### config.mk
export PLATFORM = ihp-sg13g2
export DESIGN_NAME = multicycle_adder_sub
export DESIGN_NICKNAME = d
export VERILOG_FILES = /design/src/rtl/multicycle_adder_sub.sv
export SDC_FILE = /design/constraint.sdc
export NUM_CORES = 1
export LEC_CHECK = 0
export BUFFER_PORTS_ARGS = -buffer_cell sg13g2_buf_2
export CAP_MARGIN = 20
export CORE_MARGIN = 24
export CORE_UTILIZATION = 56
export CTS_CLUSTER_DIAMETER = 60
export DETAILED_ROUTE_END_ITERATION = 12
export PLACE_DENSITY = 0.92
export SKIP_LAST_GASP = 1
export SLEW_MARGIN = 10
export SYNTH_ARGS = -nofsm -noshare
export SYNTH_HDL_FRONTEND = slang
export SYNTH_SLANG_ARGS = --single-unit
### constraint.sdc
create_clock -name clk -period 1.7 [get_ports clk]
set_input_delay 0 -clock clk [delete_from_list [all_inputs] [get_ports clk]]
set_output_delay 0 -clock clk [all_outputs]
set_load 0.005 [all_outputs]
### src/rtl/multicycle_adder_sub.sv
// Multi-cycle adder/subtractor: CHUNK bits per cycle, LSB chunk first, carry held between cycles.
// Latency: start accepted at edge t -> done visible after edge t+NCHUNK; one op per NCHUNK+1 cycles.
// Backpressure: start is ignored while busy; start during the done cycle is accepted back-to-back.
module multicycle_adder_sub #(
    parameter int WIDTH = 16,
    parameter int CHUNK = 4
) (
    input  logic             clk,
    input  logic             rst_n,
    input  logic             start,
    input  logic [WIDTH-1:0] A,
    input  logic [WIDTH-1:0] B,
    input  logic             Cin,
    input  logic             Sub,
    output logic             busy,
    output logic             done,
    output logic [WIDTH-1:0] Sum,
    output logic             Cout,
    output logic             Overflow
);
    localparam int NCHUNK = WIDTH / CHUNK;
    localparam int CW     = (NCHUNK > 1) ? $clog2(NCHUNK) : 1;

    typedef enum logic [1:0] {
        IDLE = 2'd0,
        RUN  = 2'd1,
        DONE = 2'd2
    } state_t;

    state_t           state, state_nxt;
    logic [WIDTH-1:0] aop, bop, acc, acc_nxt;
    logic             carry;
    logic [CW-1:0]    cnt;
    logic [CHUNK-1:0] a_chk, b_chk, s_chk;
    logic             c_rip, c_msb, c_out;
    logic             last, accept;
    int               base;

    assign last = (cnt == CW'(NCHUNK - 1));

    // Bit-level ripple inside the chunk so the carry into the MSB is visible for overflow.
    always_comb begin
        base    = int'(cnt) * CHUNK;
        a_chk   = aop[base +: CHUNK];
        b_chk   = bop[base +: CHUNK];
        s_chk   = '0;
        c_rip   = carry;
        c_msb   = carry;
        for (int i = 0; i < CHUNK; i++) begin
            if (i == CHUNK - 1) c_msb = c_rip;
            s_chk[i] = a_chk[i] ^ b_chk[i] ^ c_rip;
            c_rip    = (a_chk[i] & b_chk[i]) | (a_chk[i] & c_rip) | (b_chk[i] & c_rip);
        end
        c_out   = c_rip;
        acc_nxt = acc;
        acc_nxt[base +: CHUNK] = s_chk;
    end

    always_ff @(posedge clk or negedge rst_n) begin
        if (!rst_n) state <= IDLE;
        else        state <= state_nxt;
    end

    always_comb begin
        state_nxt = state;
        busy      = 1'b0;
        done      = 1'b0;
        accept    = 1'b0;
        case (state)
            IDLE: begin
                if (start) begin
                    accept    = 1'b1;
                    state_nxt = RUN;
                end
            end
            RUN: begin
                busy = 1'b1;
                if (last) state_nxt = DONE;
            end
            DONE: begin
                done = 1'b1;
                if (start) begin
                    accept    = 1'b1;
                    state_nxt = RUN;
                end else begin
                    state_nxt = IDLE;
                end
            end
            default: state_nxt = IDLE;
        endcase
    end

    // Subtraction is folded into the operands at acceptance: A + ~B + ~Cin.
    always_ff @(posedge clk or negedge rst_n) begin
        if (!rst_n) begin
            aop      <= '0;
            bop      <= '0;
            acc      <= '0;
            carry    <= 1'b0;
            cnt      <= '0;
            Sum      <= '0;
            Cout     <= 1'b0;
            Overflow <= 1'b0;
        end else if (accept) begin
            aop   <= A;
            bop   <= Sub ? ~B : B;
            carry <= Sub ? ~Cin : Cin;
            acc   <= '0;
            cnt   <= '0;
        end else if (state == RUN) begin
            acc   <= acc_nxt;
            carry <= c_out;
            cnt   <= cnt + CW'(1);
            if (last) begin
                Sum      <= acc_nxt;
                Cout     <= c_out;
                Overflow <= c_msb ^ c_out;
            end
        end
    end
endmodule

### ihp-sg13g2_excerpts/config.mk
# Excerpt of ihp-sg13g2/config.mk
# A value set with ?= is a default, which the design's own settings replace.
export DONT_USE_CELLS += \
sg13g2_lgcp_1 \
sg13g2_sighold \
sg13g2_slgcp_1 \
sg13g2_dfrbp_2
export MIN_ROUTING_LAYER    ?= Metal2
export MAX_ROUTING_LAYER    ?= Metal5
### ihp-sg13g2_excerpts/tech.lef
# Excerpt of ihp-sg13g2/lef/sg13g2_tech.lef
LAYER Metal1
  TYPE ROUTING ;
  DIRECTION HORIZONTAL ;
  PITCH 0.42 ;
  WIDTH 0.16 ;
END Metal1
LAYER Metal2
  TYPE ROUTING ;
  DIRECTION VERTICAL ;
  PITCH 0.48 ;
  WIDTH 0.20 ;
END Metal2
LAYER Metal3
  TYPE ROUTING ;
  DIRECTION HORIZONTAL ;
  PITCH 0.42 ;
  WIDTH 0.20 ;
END Metal3
LAYER Metal4
  TYPE ROUTING ;
  DIRECTION VERTICAL ;
  PITCH 0.48 ;
  WIDTH 0.20 ;
END Metal4
LAYER Metal5
  TYPE ROUTING ;
  DIRECTION HORIZONTAL ;
  PITCH 0.42 ;
  WIDTH 0.20 ;
END Metal5
# Excerpt of ihp-sg13g2/lef/sg13g2_stdcell.lef
SITE CoreSite
  CLASS CORE ;
  SIZE 0.48 BY 3.78 ;
END CoreSite
### ihp-sg13g2_excerpts/setRC.tcl
# Excerpt of ihp-sg13g2/setRC.tcl
# kohm/um and pF/um, for estimates until the routed wires are extracted.
set_layer_rc -layer Metal2 -resistance 2.53519E-03 -capacitance 1.69121E-04
set_layer_rc -layer Metal3 -resistance 1.54329E-03 -capacitance 1.82832E-04
set_layer_rc -layer Metal4 -resistance 6.31424E-04 -capacitance 1.66454E-04
set_layer_rc -layer Metal5 -resistance 6.84051E-04 -capacitance 8.57431E-05
set_wire_rc -signal -resistance 2.07259E-03 -capacitance 1.73072E-04
set_wire_rc -clock -resistance 2.48603E-03 -capacitance 1.44812E-04
### ihp-sg13g2_excerpts/cells.lib
/* An excerpt, not the whole library; the values are those that the flow read. Cells: for some kinds
   of gate, the type with the most total area after synthesis (run 1). It also covers part of the
   worst setup path after layout (run 1). Some of that path's arcs have their delay table, with only
   the index points near the path's slews and loads. Of an arc's conditions, only those that set its
   delay on the path are kept. Other cells, attributes and tables are omitted. */
/* ihp-sg13g2/lib/sg13g2_stdcell_typ_1p20V_25C.lib */
library (sg13g2_stdcell_typ_1p20V_25C) {
  delay_model : table_lookup;
  capacitive_load_unit (1,pf);
  leakage_power_unit : "1pW";
  time_unit : "1ns";
  voltage_unit : "1V";
  nom_temperature : 25;
  nom_voltage : 1.2;
  operating_conditions (sg13g2_stdcell_typ_1p20V_25C) {
    process : 1;
    temperature : 25;
    voltage : 1.2;
  }
  lu_table_template (TIMING_DELAY_7x7ds1) {
    variable_1 : input_net_transition;
    variable_2 : total_output_net_capacitance;
  }
  cell (sg13g2_a221oi_1) {
    area : 14.5152;
    pin (Y) {
      direction : "output";
      function : "!((A1*A2)+(B1*B2)+C1)";
      timing () {
        related_pin : "B2";
        timing_sense : negative_unate;
        timing_type : combinational;
        when : "(A1 * !A2 * B1 * !C1)";
        cell_rise (TIMING_DELAY_7x7ds1) {
          index_1 ("0.0186, 0.0966, 0.174");
          index_2 ("0.001, 0.0234");
          values ( \
            "0.107336, 0.3069", \
            "0.136267, 0.33759", \
            "0.157489, 0.364341" \
          );
        }
      }
    }
    pin (A1) {
      direction : "input";
      capacitance : 0.00296655;
    }
    pin (A2) {
      direction : "input";
      capacitance : 0.00300247;
    }
    pin (B1) {
      direction : "input";
      capacitance : 0.00292453;
    }
    pin (B2) {
      direction : "input";
      capacitance : 0.00302059;
    }
    pin (C1) {
      direction : "input";
      capacitance : 0.0028559;
    }
  }
  cell (sg13g2_buf_1) {
    area : 7.2576;
    pin (X) {
      direction : "output";
      function : "A";
      timing () {
        related_pin : "A";
        timing_sense : positive_unate;
        timing_type : combinational;
        cell_rise (TIMING_DELAY_7x7ds1) {
          index_1 ("0.0966, 0.174, 0.3294");
          index_2 ("0.001, 0.0234, 0.039");
          values ( \
            "0.0829743, 0.149228, 0.192875", \
            "0.103788, 0.170779, 0.214343", \
            "0.132908, 0.202704, 0.246186" \
          );
        }
      }
    }
    pin (A) {
      direction : "input";
      capacitance : 0.00226339;
    }
  }
  cell (sg13g2_dfrbpq_1) {
    area : 48.9888;
    cell_leakage_power : 510.516;
    pin (Q) {
      direction : "output";
      function : "IQ";
    }
    pin (CLK) {
      direction : "input";
      capacitance : 0.00276968;
    }
    pin (D) {
      direction : "input";
      capacitance : 0.00141962;
    }
    pin (RESET_B) {
      direction : "input";
      capacitance : 0.00508666;
    }
    ff (IQ,IQN) {
      clear : "RESET_B'";
      clocked_on : "CLK";
      next_state : "D";
    }
  }
  cell (sg13g2_dfrbpq_2) {
    area : 50.8032;
    pin (Q) {
      direction : "output";
      function : "IQ";
      timing () {
        related_pin : "CLK";
        timing_sense : non_unate;
        timing_type : rising_edge;
        cell_rise (TIMING_DELAY_7x7ds1) {
          index_1 ("0.0186, 0.0966");
          index_2 ("0.0468, 0.078, 0.1296");
          values ( \
            "0.239245, 0.282804, 0.354412", \
            "0.276785, 0.320311, 0.392013" \
          );
        }
      }
    }
    pin (CLK) {
      direction : "input";
      capacitance : 0.00277906;
    }
    pin (D) {
      direction : "input";
      capacitance : 0.00142328;
    }
    pin (RESET_B) {
      direction : "input";
      capacitance : 0.00513072;
    }
    ff (IQ,IQN) {
      clear : "RESET_B'";
      clocked_on : "CLK";
      next_state : "D";
    }
  }
  cell (sg13g2_inv_1) {
    area : 5.4432;
    pin (Y) {
      direction : "output";
      function : "!(A)";
      timing () {
        related_pin : "A";
        timing_sense : negative_unate;
        timing_type : combinational;
        cell_fall (TIMING_DELAY_7x7ds1) {
          index_1 ("0.0186, 0.0966, 0.174");
          index_2 ("0.001, 0.0234");
          values ( \
            "0.0198838, 0.0721482", \
            "0.0396842, 0.11785", \
            "0.0504068, 0.151895" \
          );
        }
      }
    }
    pin (A) {
      direction : "input";
      capacitance : 0.00286745;
    }
  }
  cell (sg13g2_mux2_1) {
    area : 18.144;
    cell_leakage_power : 246.339;
    pin (X) {
      direction : "output";
      function : "(!S*A0)+(S*A1)";
    }
    pin (A0) {
      direction : "input";
      capacitance : 0.00278055;
    }
    pin (A1) {
      direction : "input";
      capacitance : 0.00288461;
    }
    pin (S) {
      direction : "input";
      capacitance : 0.00505031;
    }
  }
  cell (sg13g2_mux4_1) {
    area : 38.1024;
    pin (X) {
      direction : "output";
      function : "(A0*(!S0*!S1))+(A1*(S0*!S1))+(A2*(!S0*S1))+(A3*(S0*S1))";
      timing () {
        related_pin : "S0";
        timing_sense : positive_unate;
        timing_type : combinational;
        when : "(!A2 * A3 * S1)";
        cell_rise (TIMING_DELAY_7x7ds1) {
          index_1 ("0.0966, 0.174, 0.3294");
          index_2 ("0.001, 0.0234, 0.039");
          values ( \
            "0.158619, 0.239544, 0.284612", \
            "0.187564, 0.270084, 0.315357", \
            "0.230923, 0.317411, 0.362997" \
          );
        }
      }
    }
    pin (A0) {
      direction : "input";
      capacitance : 0.0027824;
    }
    pin (A1) {
      direction : "input";
      capacitance : 0.00275974;
    }
    pin (A2) {
      direction : "input";
      capacitance : 0.00278105;
    }
    pin (A3) {
      direction : "input";
      capacitance : 0.00284281;
    }
    pin (S0) {
      direction : "input";
      capacitance : 0.00824878;
    }
    pin (S1) {
      direction : "input";
      capacitance : 0.00501805;
    }
  }
  cell (sg13g2_nand4_1) {
    area : 10.8864;
    pin (Y) {
      direction : "output";
      function : "!(A*B*C*D)";
      timing () {
        related_pin : "C";
        timing_sense : negative_unate;
        timing_type : combinational;
        cell_fall (TIMING_DELAY_7x7ds1) {
          index_1 ("0.0186, 0.0966");
          index_2 ("0.001, 0.0234, 0.039");
          values ( \
            "0.0791897, 0.257114, 0.379621", \
            "0.10484, 0.287102, 0.410026" \
          );
        }
      }
    }
    pin (A) {
      direction : "input";
      capacitance : 0.00287103;
    }
    pin (B) {
      direction : "input";
      capacitance : 0.00301034;
    }
    pin (C) {
      direction : "input";
      capacitance : 0.00302907;
    }
    pin (D) {
      direction : "input";
      capacitance : 0.00299934;
    }
  }
  cell (sg13g2_o21ai_1) {
    area : 9.072;
    cell_leakage_power : 126.64;
    pin (Y) {
      direction : "output";
      function : "!((A1+A2)*B1)";
    }
    pin (A1) {
      direction : "input";
      capacitance : 0.00337155;
    }
    pin (A2) {
      direction : "input";
      capacitance : 0.0033406;
    }
    pin (B1) {
      direction : "input";
      capacitance : 0.00320963;
    }
  }
}
# Yosys cells after proc, flatten, opt, wreduce, memory -nomap -nowiden
# Cells that the tools add are included.
# word_totals
reg_bits	71
latch_bits	0
ramBits	0
rom_bits	0
in_bits	37
out_inout_bits	20
elab_cells	74
memories	0
# op_classes
n_addsub	2
n_mul	0
div_mod_pow	0
magnitude_cmp	0
n_eq_ne	5
shift	4
n_mux	17
bitwise_logic	32
n_reduce_logical	5
# ops
operator	n
$mux 16	3
$neg 4->33	1
$shift 4x33->16 const A	1
$shiftx 4x33->16	1
$shiftx 16x5->4	2
$bwmux 16	1
$not 16->16	1
$and 1x1->1	12
$xor 1x1->1	9
$mux 1	8
$mux 2	4
$or 1x1->1	8
$pmux 2 s3	1
$eq 2x2->1 const B	2
$ne 2x2->1 const B	2
$reduce_and 3->1	1
$add 2x1->2 const B	1
$eq 2x1->1 const B	1
$logic_not 2->1	1
$not 1->1	2
$reduce_and 2->1	1
$reduce_bool 2->1	1
$reduce_or 2->1	1

# Depth between registers and ports, before layout
# Gate-level depths: netlist (run 1).
# depth
ltp_word	15
depth_mapped	8
mapped_depth_nobuf	7

# Least setup slack after synthesis (run 1)
# Ideal clock, no wire load.
# synth_path
path_type	register to register
start	reg cnt[0]
end	reg acc[11]
setup_time_ps	121
t_arrival_ps	1180
required_time_ps	1579
slack_ps	399
path_stages_with_launch	8
path_buffers	3
period_less_slack_ps	1301
cell_sequence	dfrbpq_1 buf_16 buf_8 mux4_1 xnor2_1 buf_1 or4_2 nand3_1
# synth_between
elab_chain_len	15
word_cells_on_any_way	31
cone_classes	add/sub: 1; shift: 4; mux: 3; bitwise: 23
# synth_rtl
item	line	text
start: declaration	33	logic [CW-1:0] cnt;
start signal: assignment	113	cnt <= cnt + CW'(1);
$shiftx 16x5->4, on equally long branches	44, 45	
$and 1x1->1	52	c_rip = (a_chk[i] & b_chk[i]) | (a_chk[i] & c_rip) | (b_chk[i] & c_rip);
$or 1x1->1 (2 in series)	52	
$and 1x1->1	52	
$or 1x1->1 (2 in series)	52	
$and 1x1->1	52	
$or 1x1->1 (2 in series)	52	
$xor 1x1->1	51	s_chk[i] = a_chk[i] ^ b_chk[i] ^ c_rip;
$shiftx 4x33->16	56	acc_nxt[base +: CHUNK] = s_chk;
$bwmux 16 *	56	
$mux 16 *	110	end else if (state == RUN) begin
$mux 16 *	104	end else if (accept) begin
end signal: assignment	111	acc <= acc_nxt;
end: declaration	31	logic [WIDTH-1:0] aop, bop, acc, acc_nxt;
# Every way passes the cells marked *; elsewhere a longest branch is shown, timed or not. The select of a mux whose other input is x is not followed.
# A chain may end at the register's enable or synchronous reset.

# Worst setup path in the final report (run 1)
# layout_path
start	reg cnt[0]
end	reg acc[3]
# The elaborated chain is that of the path after synthesis.

# Cells and area after synthesis (run 1), for the excerpt's cell types
# synth_cells_by_type
cell_type	n	area_um2
dfrbpq_1	67	3282.2
mux2_1	28	508.0
o21ai_1	38	344.7
mux4_1	8	304.8
buf_1	13	94.3
nand4_1	5	54.4
a221oi_1	3	43.5
inv_1	5	27.2
other types (22)	111	1175.6
all cells	278	5835.0

# Cell delays on the worst setup path of the routed design (run 1)
# Loads are pin plus wire capacitance. Wire resistance can move a delay away from a plain table lookup.
# layout_path_start
path_type	register to register
launch_clock_arrival_ns	0.3256
# layout_arcs
cell_type	pins	edge_in_out	input_wire_delay_ns	input_transition_ns	fanout	load_pF	cell_delay_ns
dfrbpq_2	CLK -> Q	rise -> rise	0.0000	0.0340	7	0.0604	0.2652
buf_1	A -> X	rise -> rise	0.0002	0.1292	4	0.0300	0.1765
mux4_1	S0 -> X	rise -> rise	0.0003	0.1284	5	0.0256	0.2582
inv_1	A -> Y	rise -> fall	0.0002	0.1188	1	0.0084	0.0709
a221oi_1	B2 -> Y	fall -> rise	0.0001	0.0493	3	0.0165	0.2570
buf_1	A -> X	rise -> rise	0.0002	0.2631	3	0.0149	0.1631
nand4_1	C -> Y	rise -> fall	0.0002	0.0734	1	0.0092	0.1634
nand3_1	B -> Y	fall -> rise	0.0002	0.1454	1	0.0028	0.0741
# layout_path_end
t_arrival_ns	1.7554
required_time_ns	1.9042
slack_ns	0.1488

==> results summary, run 1 <==
The synthesized flop and latch total came out at 67. The leakage dissipation came out at 229 nW. The number of antenna violations at the first check in global routing came out at 0.

The share of power burned in the clock network is 16.7%. The wire length of the first global-routing pass came out at 18500 µm. VDD sags by at most 6680 µV.

The ratio of total power to cell area is 945 nW/µm². The total non-filler cell area in the finished layout came out at 7430 µm². The setup check on the worst reg-to-reg path leaves a slack of 150 ps.

The share of total power dissipated in combinational logic is 34.5%. The die outline area came out at 22500 µm². Counting the fill cells in the layout gives 381. The net total in the final layout is 441. From synthesis to final layout, the design area changed by 27.4%. Of the total power, the share spent switching nets is 28.8%.

The global-route total usage across every layer is 7.51%. The worst clock skew on the final layout came out at 3.75 ps. The share of the clock period used by the worst path came out at 91.3%. Synthesis produced a netlist whose cell count is 278.

The total power consumption of the routed design came out at 7.02 mW. The number of antenna diodes in the final layout is 0. Max-cap violations in this run came to 0.

The number of distinct library cell variants in the gate-level netlist after synthesis came out at 30. The length of the first detailed-routing pass in iterations came out at 5. The most instantiated flip-flop cell in the synthesis netlist is sg13g2_dfrbpq_1. The post-route worst setup slack is 149 ps.

The most critical setup path has its endpoint at acc[3]. STA puts the critical path data required time at 1900 ps. The layout cell share with drive strength beyond 1 is 18.8%. Tracing the worst setup path back leads to its startpoint at cnt[0]. The part of the power in registers came out at 48.8%. The cell sitting at the root of the clock tree is a sg13g2_buf_4. The area share of the leading cell type in the synthesized netlist came out at 56.3%.

The worst slew slack as a fraction of its limit came out at 84.4%. The routability congestion estimate from global placement is 0.500. The count of vias placed by the detailed router came out at 2596. The I/O pin count came out at 57.

In this run the critical register-to-register path is launched from cnt[0]. The cell depth of the worst hold path is 4. The number of cell instances on the worst register-to-register path is 7.

The final routed wire length divided by cell count came out at 28.2 µm. The height of the die is 150 µm. The maximum clock insertion buffer count is 2.

The total wire length after detailed routing came out at 11700 µm. The worst hold path belongs to the class in -> reg. The number of routed nets with antenna violations is 0. The die is 150 µm wide. The type of element launching the critical path is a flop.

The via count of the first global-routing pass came out at 2652. The worst hold slack came out at 131 ps. The number of setup violations in the final report came out at 0. The final number of hold-violating endpoints came out at 0. The placeable core area came out at 10000 µm².

The share of synthesized area occupied by flip-flops and latches came out at 56.3%. The TritonCTS clock tree is done. The highest net fanout along the worst path came out at 7. The number of buffers inserted during clock tree synthesis came out at 17.

The number of pins exceeding their max-slew limit in the final report came out at 0. Dividing the synthesized area by the synthesized cell count gives 21.0 µm². Sorting the synthesized cells by area gives the leading types as sg13g2_dfrbpq_1 (56%), sg13g2_mux2_1 (8.7%), sg13g2_o21ai_1 (5.9%). The nature of the critical path endpoint is a flop. The yosys synthesis warning count came out at 1.

The clock insertion delay at the later pin of the skew report is 330 ps. The post-layout minimum cycle time is 1550 ps. After legalization and detailed placement, the total HPWL measured 8220 µm.

The placement-stage cell area came out at 6360 µm². At the pin with the least slew margin, the transition time is 392 ps. The cell type with the highest aggregate area in the netlist is sg13g2_dfrbpq_1. The max-fanout violation count came out at 1. Using the TritonRoute via totals, the vias-per-cell ratio works out to 6.26. Entering global routing, the biggest net connects 17 pins.

The capture instance of the worst register-to-register path is acc[3]. Setup repair after global routing left no endpoint under its margin. The setup path with the least slack is of type reg -> reg.

The internal power consumption came out at 5.00 mW. The number of nets handed over by synthesis was 315. The tapcell count came out at 0. The total net switching power is 2.02 mW. After global routing the overflow that remains totals 0. OpenSTA, run right after detailed placement, puts the worst setup slack at -0.284 ps. The DRC marker count from the first detailed-route iteration came out at 179. The number of rows created at floorplan came out at 26. The final reports fail on max-fanout violations. Input and output buffers added on the ports amount to 56.

Based on the critical path, the design can be clocked at up to 0.645 GHz. The maximum level of the CTS H-tree came out at 4. The clock edge transition at the registers on the reported setup and hold paths is 30 ps.

The residual DRC count is 0. The run finished, with violations left. Data on the critical path arrives at its endpoint at 1760 ps.

The mapped netlist covers 5840 µm². The initial utilization of the core area, before any placement, comes to 58.3%. The sink count of the clock tree came out at 67. The setup TNS is 0 ps.
## cell type report
| cell class | instances | area (µm²) | area share [%] |
|---|---|---|---|
| Multi-Input combinational cell | 185 | 2300 | 30.9 |
| Timing Repair Buffer | 127 | 1350 | 18.2 |
| Clock inverter | 13 | 70.8 | 0.952 |
| Clock buffer | 17 | 392 | 5.27 |
| Inverter | 6 | 34.5 | 0.464 |
| Sequential cell | 67 | 3280 | 44.2 |
## cells by family after synthesis
family                    after synthesis  synth area share (%)
AOI/OAI and AO/OA                      50                  8.36
buffers and inverters                  26                  4.35
xor gates and xnor gates               24                  5.97
DFF                                    67                  56.3
muxes                                  37                  14.3
and+or+nand+nor                        74                  10.8
## placed cells by master, fill, tap and decap left out, drive strengths merged
cell type    netlist  final
or2                2      2
inv                6     19
a22oi              4      4
dfrbpq            67     67
o21ai             38     38
mux4               8      8
mux2              29     29
a21o               3      3
a221oi             3      3
nor2               6      6
nand2b             2      2
a21oi              2      2
dlygate4sd3        0     36
xnor2             23     23
nand2             34     34
buf               20    108
nor2b              5      5
nand3              9      9
and2               5      5
or4                3      3
xor2               1      1
nand3b             1      1
nand4              5      5
nor3               2      2
## critical path, cell delays in order, from the launching register on
cell	delay [ps]
sg13g2_dfrbpq_2	270
sg13g2_buf_1	180
sg13g2_mux4_1	260
sg13g2_inv_1	70
sg13g2_a221oi_1	260
sg13g2_buf_1	160
sg13g2_nand4_1	160
sg13g2_nand3_1	70
## what timing repair did
action	CTS	global route
setup buffers	2	0
gates resized for setup	0	1
hold buffers	36	0
pin swaps	1	0
endpoints found under the setup margin	1	5
hold endpoints to repair	36	0
## state kept, by name (all words and copies together) (netlist names)
signal and flops:
acc 12, state 2, cnt 2, carry 1
Overflow 1, Sum 16, bop 16, aop 16
Cout 1
## how the worst min path moves through the flow
stage	start	slack [ps]	end
after detailed placement	A[7]	190	aop[7]
after global placement	A[13]	190	aop[13]
after CTS	Sub	100	bop[2]
after global routing	Sub	130	bop[7]
after floorplan	rst_n	100	Cout
final	Sub	130	bop[7]
## power by group through the flow
stage,clock network [mW],logic (mW),registers (mW)
floorplan,0,1.80,3.31
global placement,0,2.16,3.43
detailed placement,0,2.26,3.45
CTS,1.19,2.36,3.43
global route,1.27,2.65,3.49
finish,1.17,2.42,3.42
## metrics by stage
stage               std cells  util (%)
floorplan                 278         -
global placement          347      63.6
detailed placement        347      63.6
CTS                       415      74.3
global route              415      74.3
finish                    415      74.3
## layer usage
layer | GRT usage [%] | share of wire (%) | wire [µm]
Metal2 | 19.7 | 52 | 6100
Metal4 | 1.01 | 7.1 | 828
Metal3 | 10.5 | 41 | 4750
Metal5 | 0 | 0.19 | 22
## synthesized netlist by cell type, types with 3 or more instances
cell	count
sg13g2_a21o_1	3
sg13g2_a22oi_1	4
sg13g2_a221oi_1	3
sg13g2_o21ai_1	38
sg13g2_nand4_1	5
sg13g2_dfrbpq_1	67
sg13g2_nor2b_1	5
sg13g2_buf_2	3
sg13g2_nor2_1	6
sg13g2_xnor2_1	23
sg13g2_mux2_1	28
sg13g2_and2_1	5
sg13g2_buf_1	13
sg13g2_inv_1	5
sg13g2_mux4_1	8
sg13g2_nand3_1	9
sg13g2_nand2_1	34
(Power assumes the default switching activity.)
==> run 2, diff against run 1 <==
Settings changed: ABC_AREA from default to 1, PLACE_DENSITY 0.92 to 0.91.
==> run 2 against run 1 <==
  * The run still ends with max-fanout violations unresolved
  * Global-route usage rose by 0.42 points
  * Clock-buffer cell count did not move
  * Critical path type unchanged
  * Critical path depth grew 4
==> results summary, run 2 <==
Status: finished with violations (unchanged). Failing checks: max-fanout violations (unchanged). The number of distinct library cell variants in the gate-level netlist after synthesis is 28 (was 30). The overall die width came out at 151 µm (was 150 µm). The most instantiated flip-flop cell in the synthesis netlist is sg13g2_dfrbpq_1 (unchanged).

The total routed wire length on the Metal2 layer is 6780 µm (was 6100 µm). The setup TNS is 0 ps (unchanged). Regs by FF count: Sum x16, aop x16, bop x16 (unchanged). The post-placement setup slack is 116 ps (was -0.284 ps). The share of the clock period used by the worst path is 88.9% (was 91.3%). The share of power burned in the clock network is 16.6% (was 16.7%). The yosys synthesis warning count is 1 (unchanged). The height of the die is 151 µm (was 150 µm).

The relative contribution of combinational cells to total power came out at 35.2% (was 34.5%). The utilization after layout came out at 75.0% (was 74.3%). The number of routed nets with antenna violations came out at 0 (unchanged). The part of the power in registers came out at 48.2% (was 48.8%).

The area occupied by registers is 3280 µm² (unchanged). Commonest cells after routing, fill and taps aside: sg13g2_nand2_1 (70), sg13g2_dfrbpq_1 (66), sg13g2_buf_2 (58) (was sg13g2_dfrbpq_1 (66), sg13g2_buf_2 (57), sg13g2_o21ai_1 (38)). The maximum vdd ir drop is 17100 µV (was 6680 µV).

The number of buffers inserted during clock tree synthesis came out at 17 (unchanged). The final number of hold-violating endpoints came out at 0 (unchanged). The wire length of the first global-routing pass is 19600 µm (was 18500 µm). The top achievable clock speed came to 0.662 GHz (was 0.645 GHz). The number of nets in the synthesized netlist is 374 (was 315). The worst clock skew on the final layout came out at 2.71 ps (was 3.75 ps). The internal power consumption is 4.96 mW (was 5.00 mW). The post-layout minimum cycle time is 1510 ps (was 1550 ps).

The number of pins exceeding their max-slew limit in the final report was 0 (unchanged). The clock edge transition at the registers on the reported setup and hold paths is 30 ps (about the same). The area share of the leading cell type in the synthesized netlist is 55.3% (was 56.3%). Biggest area contributors in the synthesized netlist: sg13g2_dfrbpq_1 (55%), sg13g2_nand2_1 (8.6%), sg13g2_o21ai_1 (6.3%) (was sg13g2_dfrbpq_1 (56%), sg13g2_mux2_1 (8.7%), sg13g2_o21ai_1 (5.9%)). The synthesized flop and latch total came to 67 (unchanged). The area of combinational cells with multiple inputs came to 2290 µm² (was 2300 µm²). The half-perimeter wire length of the detailed placement result came out at 8730 µm (was 8220 µm).

The number of instances in the placed design is 412 (was 347). The total wire length after detailed routing is 12500 µm (was 11700 µm). The total power consumption of the routed design came out at 7.16 mW (was 7.02 mW). The layout overhead on the synthesized area was 27.5% (was 27.4%). The routed via count divided by cell count is 5.95 (was 6.26).

The total non-filler cell area in the finished layout came to 7570 µm² (was 7430 µm²). RSZ-0062 raised after global routing: no (unchanged). The worst slew slack as a fraction of its limit is 89.2% (was 84.4%). Most common library cells after synthesis: sg13g2_nand2_1 (70), sg13g2_dfrbpq_1 (67), sg13g2_o21ai_1 (41), sg13g2_inv_1 (19), sg13g2_xnor2_1 (17) (was sg13g2_dfrbpq_1 (67), sg13g2_o21ai_1 (38), sg13g2_nand2_1 (34), sg13g2_mux2_1 (28), sg13g2_xnor2_1 (23)). The routed wire length on Metal3 came out at 5210 µm (was 4750 µm). The largest net degree at the start of global routing is 17 (unchanged). The number of antenna violations at the first check in global routing was 0 (unchanged).

The TritonCTS clock tree is done (unchanged). The global-route total usage across every layer is 7.93% (was 7.51%). The root cell of the clock tree is sg13g2_buf_4 (unchanged). The number of filler cells placed in the layout came out at 410 (was 381). The antenna diode instance count came to 0 (unchanged). The final routed wire length divided by cell count was 26.0 µm (was 28.2 µm). The post-synthesis instance total came out at 337 (was 278). The actual slew at the worst max-slew pin came out at 271 ps (was 392 ps). The placement-stage cell area was 6460 µm² (was 6360 µm²). The tapcell count is 0 (unchanged). The die outline area came out at 22800 µm² (was 22500 µm²). The number of violations of the max-capacitance limit is 0 (unchanged).

The sum of overflow across all layers after global routing is 0 (unchanged). The switching part of the total power came out at 30.8% (was 28.8%). The count of vias placed by the detailed router came to 2870 (was 2596).

The layout cell share with drive strength beyond 1 was 19.7% (was 18.8%). The max-fanout violation count came out at 1 (unchanged). The worst hold slack is 50.4 ps (was 131 ps).

The leakage dissipation is 224 nW (was 229 nW). The total net switching power is 2.20 mW (was 2.02 mW). The cell type with the highest aggregate area in the netlist is sg13g2_dfrbpq_1 (unchanged). The share of synthesized area occupied by flip-flops and latches was 55.3% (was 56.3%). The maximum clock insertion buffer count was 2 (unchanged). The highest net fanout along the worst path came out at 8 (was 7). The post-route worst setup slack is 190 ps (was 149 ps).

The post-synthesis area per instance is 17.6 µm² (was 21.0 µm²). The required time of the worst setup path came out at 1910 ps (was 1900 ps). The worst min-delay path category is in -> reg (unchanged). The net total in the final layout came to 508 (was 441). The number of rows created at floorplan is 26 (unchanged).

The Metal4 wire length was 521 µm (was 828 µm). The type of element launching the critical path is a flop (unchanged). The nature of the critical path endpoint is a flop (unchanged). The most used standard cell by instance count after synthesis is sg13g2_nand2_1 (was sg13g2_dfrbpq_1). The commonest non-fill, non-tap cell in the layout is sg13g2_nand2_1 (was sg13g2_dfrbpq_1). The clock insertion delay at the later pin of the skew report was 340 ps (was 330 ps). The sink count of the clock tree is 67 (unchanged). The start-to-end type of the worst setup path is reg -> reg (unchanged). The placeable core area came out at 10100 µm² (was 10000 µm²). The residual DRC count is 0 (unchanged). The post-layout instance count excluding filler cells is 482 (was 415). The number of setup violations in the final report is 0 (unchanged). The routability congestion estimate from global placement is 0.517 (was 0.500). The I/O pin count came out at 57 (unchanged). The ratio of total power to cell area came out at 946 nW/µm² (was 945 nW/µm²). The starting density of the core came to 58.8% (was 58.3%).

The via count of the first global-routing pass is 2883 (was 2652). The length of the first detailed-routing pass in iterations came to 4 (was 5). The DRC marker count from the first detailed-route iteration came out at 318 (was 179). The maximum level of the CTS H-tree is 4 (unchanged). The total of buffers placed on input and output ports is 56 (unchanged). The data arrival at the endpoint of the critical path came to 1720 ps (was 1760 ps). The netlist area before placement was 5940 µm² (was 5840 µm²).
## run 2: kinds of logic after synthesis
group                  Yosys count  synth area share (%)
AND/OR/NAND/NOR                131                  18.2
flip-flops                      67                  55.3
AO/OA/AOI/OAI                   66                  10.7
buffers and inverters           37                  6.11
XOR/XNOR                        20                  4.89
multiplexers                    16                  4.89
## run 2: worst paths after layout
kind	slack, ps	cells past startpoint	startpoint	endpoint
hold reg to reg	290	2	Sum[1]	Sum[1]
hold / removal	50	3	start	aop[2]
setup / recovery	190	11	cnt[0]	acc[10]
min in group asynchronous	260	2	rst_n	Sum[10]
max in group asynchronous	900	4	rst_n	state[0]
setup reg to reg	190	11	cnt[0]	acc[10]
## run 2: metal layers
metal | track usage (%) | part of all wire (%) | up-vias
Metal1 | - | - | 1451
Metal2 | 21.6 | 54 | 1328
Metal5 | 0 | 0 | -
Metal3 | 11.3 | 42 | 91
Metal4 | 0.103 | 4.2 | 0
## run 2: power by group through the flow
stage | clock network [mW] | logic, mW | registers, mW
after CTS | 1.20 | 2.46 | 3.45
after global routing | 1.28 | 2.80 | 3.51
after global placement | 0 | 2.28 | 3.45
final | 1.19 | 2.52 | 3.45
after floorplan | 0 | 1.84 | 3.37
after detailed placement | 0 | 2.38 | 3.47
## run 2: what timing repair did
item,in CTS,in global routing
setup buffers,0,1
hold buffers,39,0
endpoints found under the setup margin,0,11
hold endpoints to repair,35,0
gates resized for setup,0,2
## run 2: critical path: stages (launching register included)
cell             delay (ps)
sg13g2_dfrbpq_1         190
sg13g2_buf_2            130
sg13g2_nor2_2           170
sg13g2_buf_1            130
sg13g2_a22oi_1           90
sg13g2_nand3_1          100
sg13g2_nand2_1           90
sg13g2_nand2_1           50
sg13g2_xor2_1           190
sg13g2_nand2_1           80
sg13g2_o21ai_1           80
sg13g2_o21ai_1           90
## run 2: area by class of cell
cell class / instances / area share (%)
Sequential cell: 67 / 43.4
Inverter: 21 / 1.61
Clock buffer: 17 / 5.18
Multi-Input combinational cell: 233 / 30.3
Timing Repair Buffer: 131 / 18.6
Clock inverter: 13 / 0.935
==> run 3, diff against run 2 <==
Settings changed: ABC_AREA 1 to default, PLACE_DENSITY 0.91 to 0.92, REMOVE_ABC_BUFFERS from default to 1.
==> run 3 against run 2 <==
  * The run still ends with max-fanout violations unresolved
  * Clock skew grew 12 ps
  * Global-route usage shrank 0.62 points
  * Register-to-register slack is essentially flat
  * Non-clock buffer count is the same
  * Critical path depth shrank 5
  * Sequential share of layout area grew 0.62 points
  * Utilization shrank 0.36 points
  * Setup slack lost 10 ps
  * Largest cell class unchanged
==> results summary, run 3 (synthesis results as in run 1) <==
The die outline area came out at 22500 µm² (was 22800 µm²). The placeable core area is 10000 µm² (was 10100 µm²). The sum of overflow across all layers after global routing is 0 (unchanged).

The worst min-delay path category is in -> reg (unchanged). The final number of hold-violating endpoints is 0 (unchanged). The leakage dissipation was 225 nW (was 224 nW). The utilization after layout is 74.6% (was 75.0%).

The maximum clock insertion buffer count came out at 2 (unchanged). The share of the clock period used by the worst path was 89.5% (was 88.9%). The post-route worst setup slack came out at 179 ps (was 190 ps). The number of filler cells placed in the layout is 396 (was 410). Status: finished with violations (unchanged). The number of pins exceeding their max-slew limit in the final report is 0 (unchanged).

The routed wire length on Metal3 was 4680 µm (was 5210 µm). The commonest non-fill, non-tap cell in the layout is sg13g2_dfrbpq_1 (was sg13g2_nand2_1). The global-route total usage across every layer came out at 7.32% (was 7.93%). The number of buffers inserted during clock tree synthesis is 17 (unchanged). The root cell of the clock tree is sg13g2_buf_4 (unchanged). The total routed wire length on the Metal2 layer came out at 6180 µm (was 6780 µm).

The required time of the worst setup path is 1900 ps (was 1910 ps). The nature of the critical path endpoint is a flop (unchanged). The largest net degree at the start of global routing is 17 (unchanged). Failing checks: max-fanout violations (unchanged). The starting density of the core came out at 58.3% (was 58.8%). The final routed wire length divided by cell count came to 27.4 µm (was 26.0 µm). The length of the first detailed-routing pass in iterations is 4 (unchanged). The relative contribution of combinational cells to total power is 34.6% (was 35.2%). The maximum level of the CTS H-tree came out at 4 (unchanged). The routed via count divided by cell count came out at 6.14 (was 5.95). The half-perimeter wire length of the detailed placement result came out at 8070 µm (was 8730 µm). The maximum vdd ir drop is 8690 µV (was 17100 µV). The top achievable clock speed is 0.658 GHz (was 0.662 GHz). The antenna diode instance count is 0 (unchanged). The area occupied by registers is 3280 µm² (unchanged). The residual DRC count is 0 (unchanged). The Metal4 wire length is 609 µm (was 521 µm). The number of setup violations in the final report is 0 (unchanged). Commonest cells after routing, fill and taps aside: sg13g2_dfrbpq_1 (66), sg13g2_buf_2 (59), sg13g2_o21ai_1 (38) (was sg13g2_nand2_1 (70), sg13g2_dfrbpq_1 (66), sg13g2_buf_2 (58)). The actual slew at the worst max-slew pin came out at 372 ps (was 271 ps). The TritonCTS clock tree was done (unchanged). The total wire length after detailed routing is 11500 µm (was 12500 µm). The share of power burned in the clock network came out at 16.7% (was 16.6%). The total net switching power is 2.01 mW (was 2.20 mW). The worst clock skew on the final layout was 14.3 ps (was 2.71 ps).

RSZ-0062 raised after global routing: no (unchanged). The area of combinational cells with multiple inputs came out at 2300 µm² (was 2290 µm²). The tapcell count was 0 (unchanged). The layout cell share with drive strength beyond 1 came to 19.1% (was 19.7%). The internal power consumption came out at 5.01 mW (was 4.96 mW). The number of rows created at floorplan came out at 26 (unchanged). The count of vias placed by the detailed router is 2574 (was 2870). The placement-stage cell area came out at 6390 µm² (was 6460 µm²). The worst slew slack as a fraction of its limit came out at 85.2% (was 89.2%). The wire length of the first global-routing pass came out at 17900 µm (was 19600 µm). The layout overhead on the synthesized area is 27.9% (was 27.5%). The number of routed nets with antenna violations was 0 (unchanged). The overall die width is 150 µm (was 151 µm). The total power consumption of the routed design is 7.03 mW (was 7.16 mW). The ratio of total power to cell area came out at 941 nW/µm² (was 946 nW/µm²). The via count of the first global-routing pass is 2581 (was 2883). The part of the power in registers came to 48.7% (was 48.2%). The clock edge transition at the registers on the reported setup and hold paths is 30 ps (about the same). The switching part of the total power is 28.6% (was 30.8%). The data arrival at the endpoint of the critical path is 1720 ps (about the same). The post-placement setup slack is -58.2 ps (was 116 ps). Regs by FF count: Sum x16, aop x16, bop x16 (unchanged). The type of element launching the critical path is a flop (unchanged). The max-fanout violation count came out at 1 (unchanged). The height of the die is 150 µm (was 151 µm). The net total in the final layout came out at 445 (was 508). The number of violations of the max-capacitance limit is 0 (unchanged). The routability congestion estimate from global placement came out at 0.503 (was 0.517). The total of buffers placed on input and output ports came to 56 (unchanged). The highest net fanout along the worst path is 8 (unchanged). The start-to-end type of the worst setup path is reg -> reg (unchanged).

The sink count of the clock tree is 67 (unchanged). The clock insertion delay at the later pin of the skew report is 340 ps (about the same). The DRC marker count from the first detailed-route iteration is 168 (was 318). The number of antenna violations at the first check in global routing came out at 0 (unchanged). The post-layout minimum cycle time came out at 1520 ps (was 1510 ps).

The total non-filler cell area in the finished layout is 7460 µm² (was 7570 µm²). The I/O pin count is 57 (unchanged).
[run 3: worst max-delay path: stages (launching register included)]
cell and delay (ps):
sg13g2_dfrbpq_2 290, sg13g2_buf_1 160, sg13g2_mux4_1 300, sg13g2_xnor2_1 200, sg13g2_buf_1 170, sg13g2_or4_1 230, sg13g2_nand3_1 40
[run 3: per-stage QoR]
stage	setup TNS, ps	cells	hold WS, ps
floorplan	-237	258	97.0
global placement	0	350	190
detailed placement	-127	350	189
CTS	0	419	102
global route	0	419	133
finish	0	419	140
[run 3: repair_timing]
| action | 4_1_cts | 5_1_grt |
|---|---|---|
| setup buffers | 3 | 0 |
| cloned | 0 | 0 |
| setup endpoints to repair | 4 | 2 |
| resized for setup | 0 | 1 |
| hold endpoints to repair | 37 | 0 |
| hold buffers | 36 | 0 |
| pin swaps | 1 | 0 |
[run 3: path summary, 6_finish.rpt]
| path | cells past startpoint | slack, ps | end | start |
|---|---|---|---|---|
| setup / recovery | 6 | 180 | acc[3] | cnt[0] |
| hold / removal | 4 | 140 | bop[6] | Sub |
| setup reg to reg | 6 | 180 | acc[3] | cnt[0] |
| hold reg to reg | 2 | 280 | acc[9] | acc[9] |
| max in group asynchronous | 5 | 800 | aop[8] | rst_n |
| min in group asynchronous | 2 | 250 | bop[8] | rst_n |
[run 3: power by group through the flow]
stage	clock, mW	combinational (mW)	sequential [mW]
floorplan	0	1.59	3.37
global placement	0	2.15	3.43
detailed placement	0	2.27	3.44
CTS	1.20	2.38	3.43
global route	1.27	2.64	3.48
finish	1.17	2.43	3.42
[run 3: area by class of cell]
type                       count  area share (%)
multi-input combinational    185            30.8
clock inverter                13           0.948
inverter                       6           0.462
clock buffer                  17            5.25
timing repair buffer         131            18.5
sequential                    67            44.0
[run 3: metal layers]
metal	track usage [%]	share of wire (%)
Metal2	19.3	54
Metal4	0.103	5.3
Metal3	10.9	41
Metal5	0	0
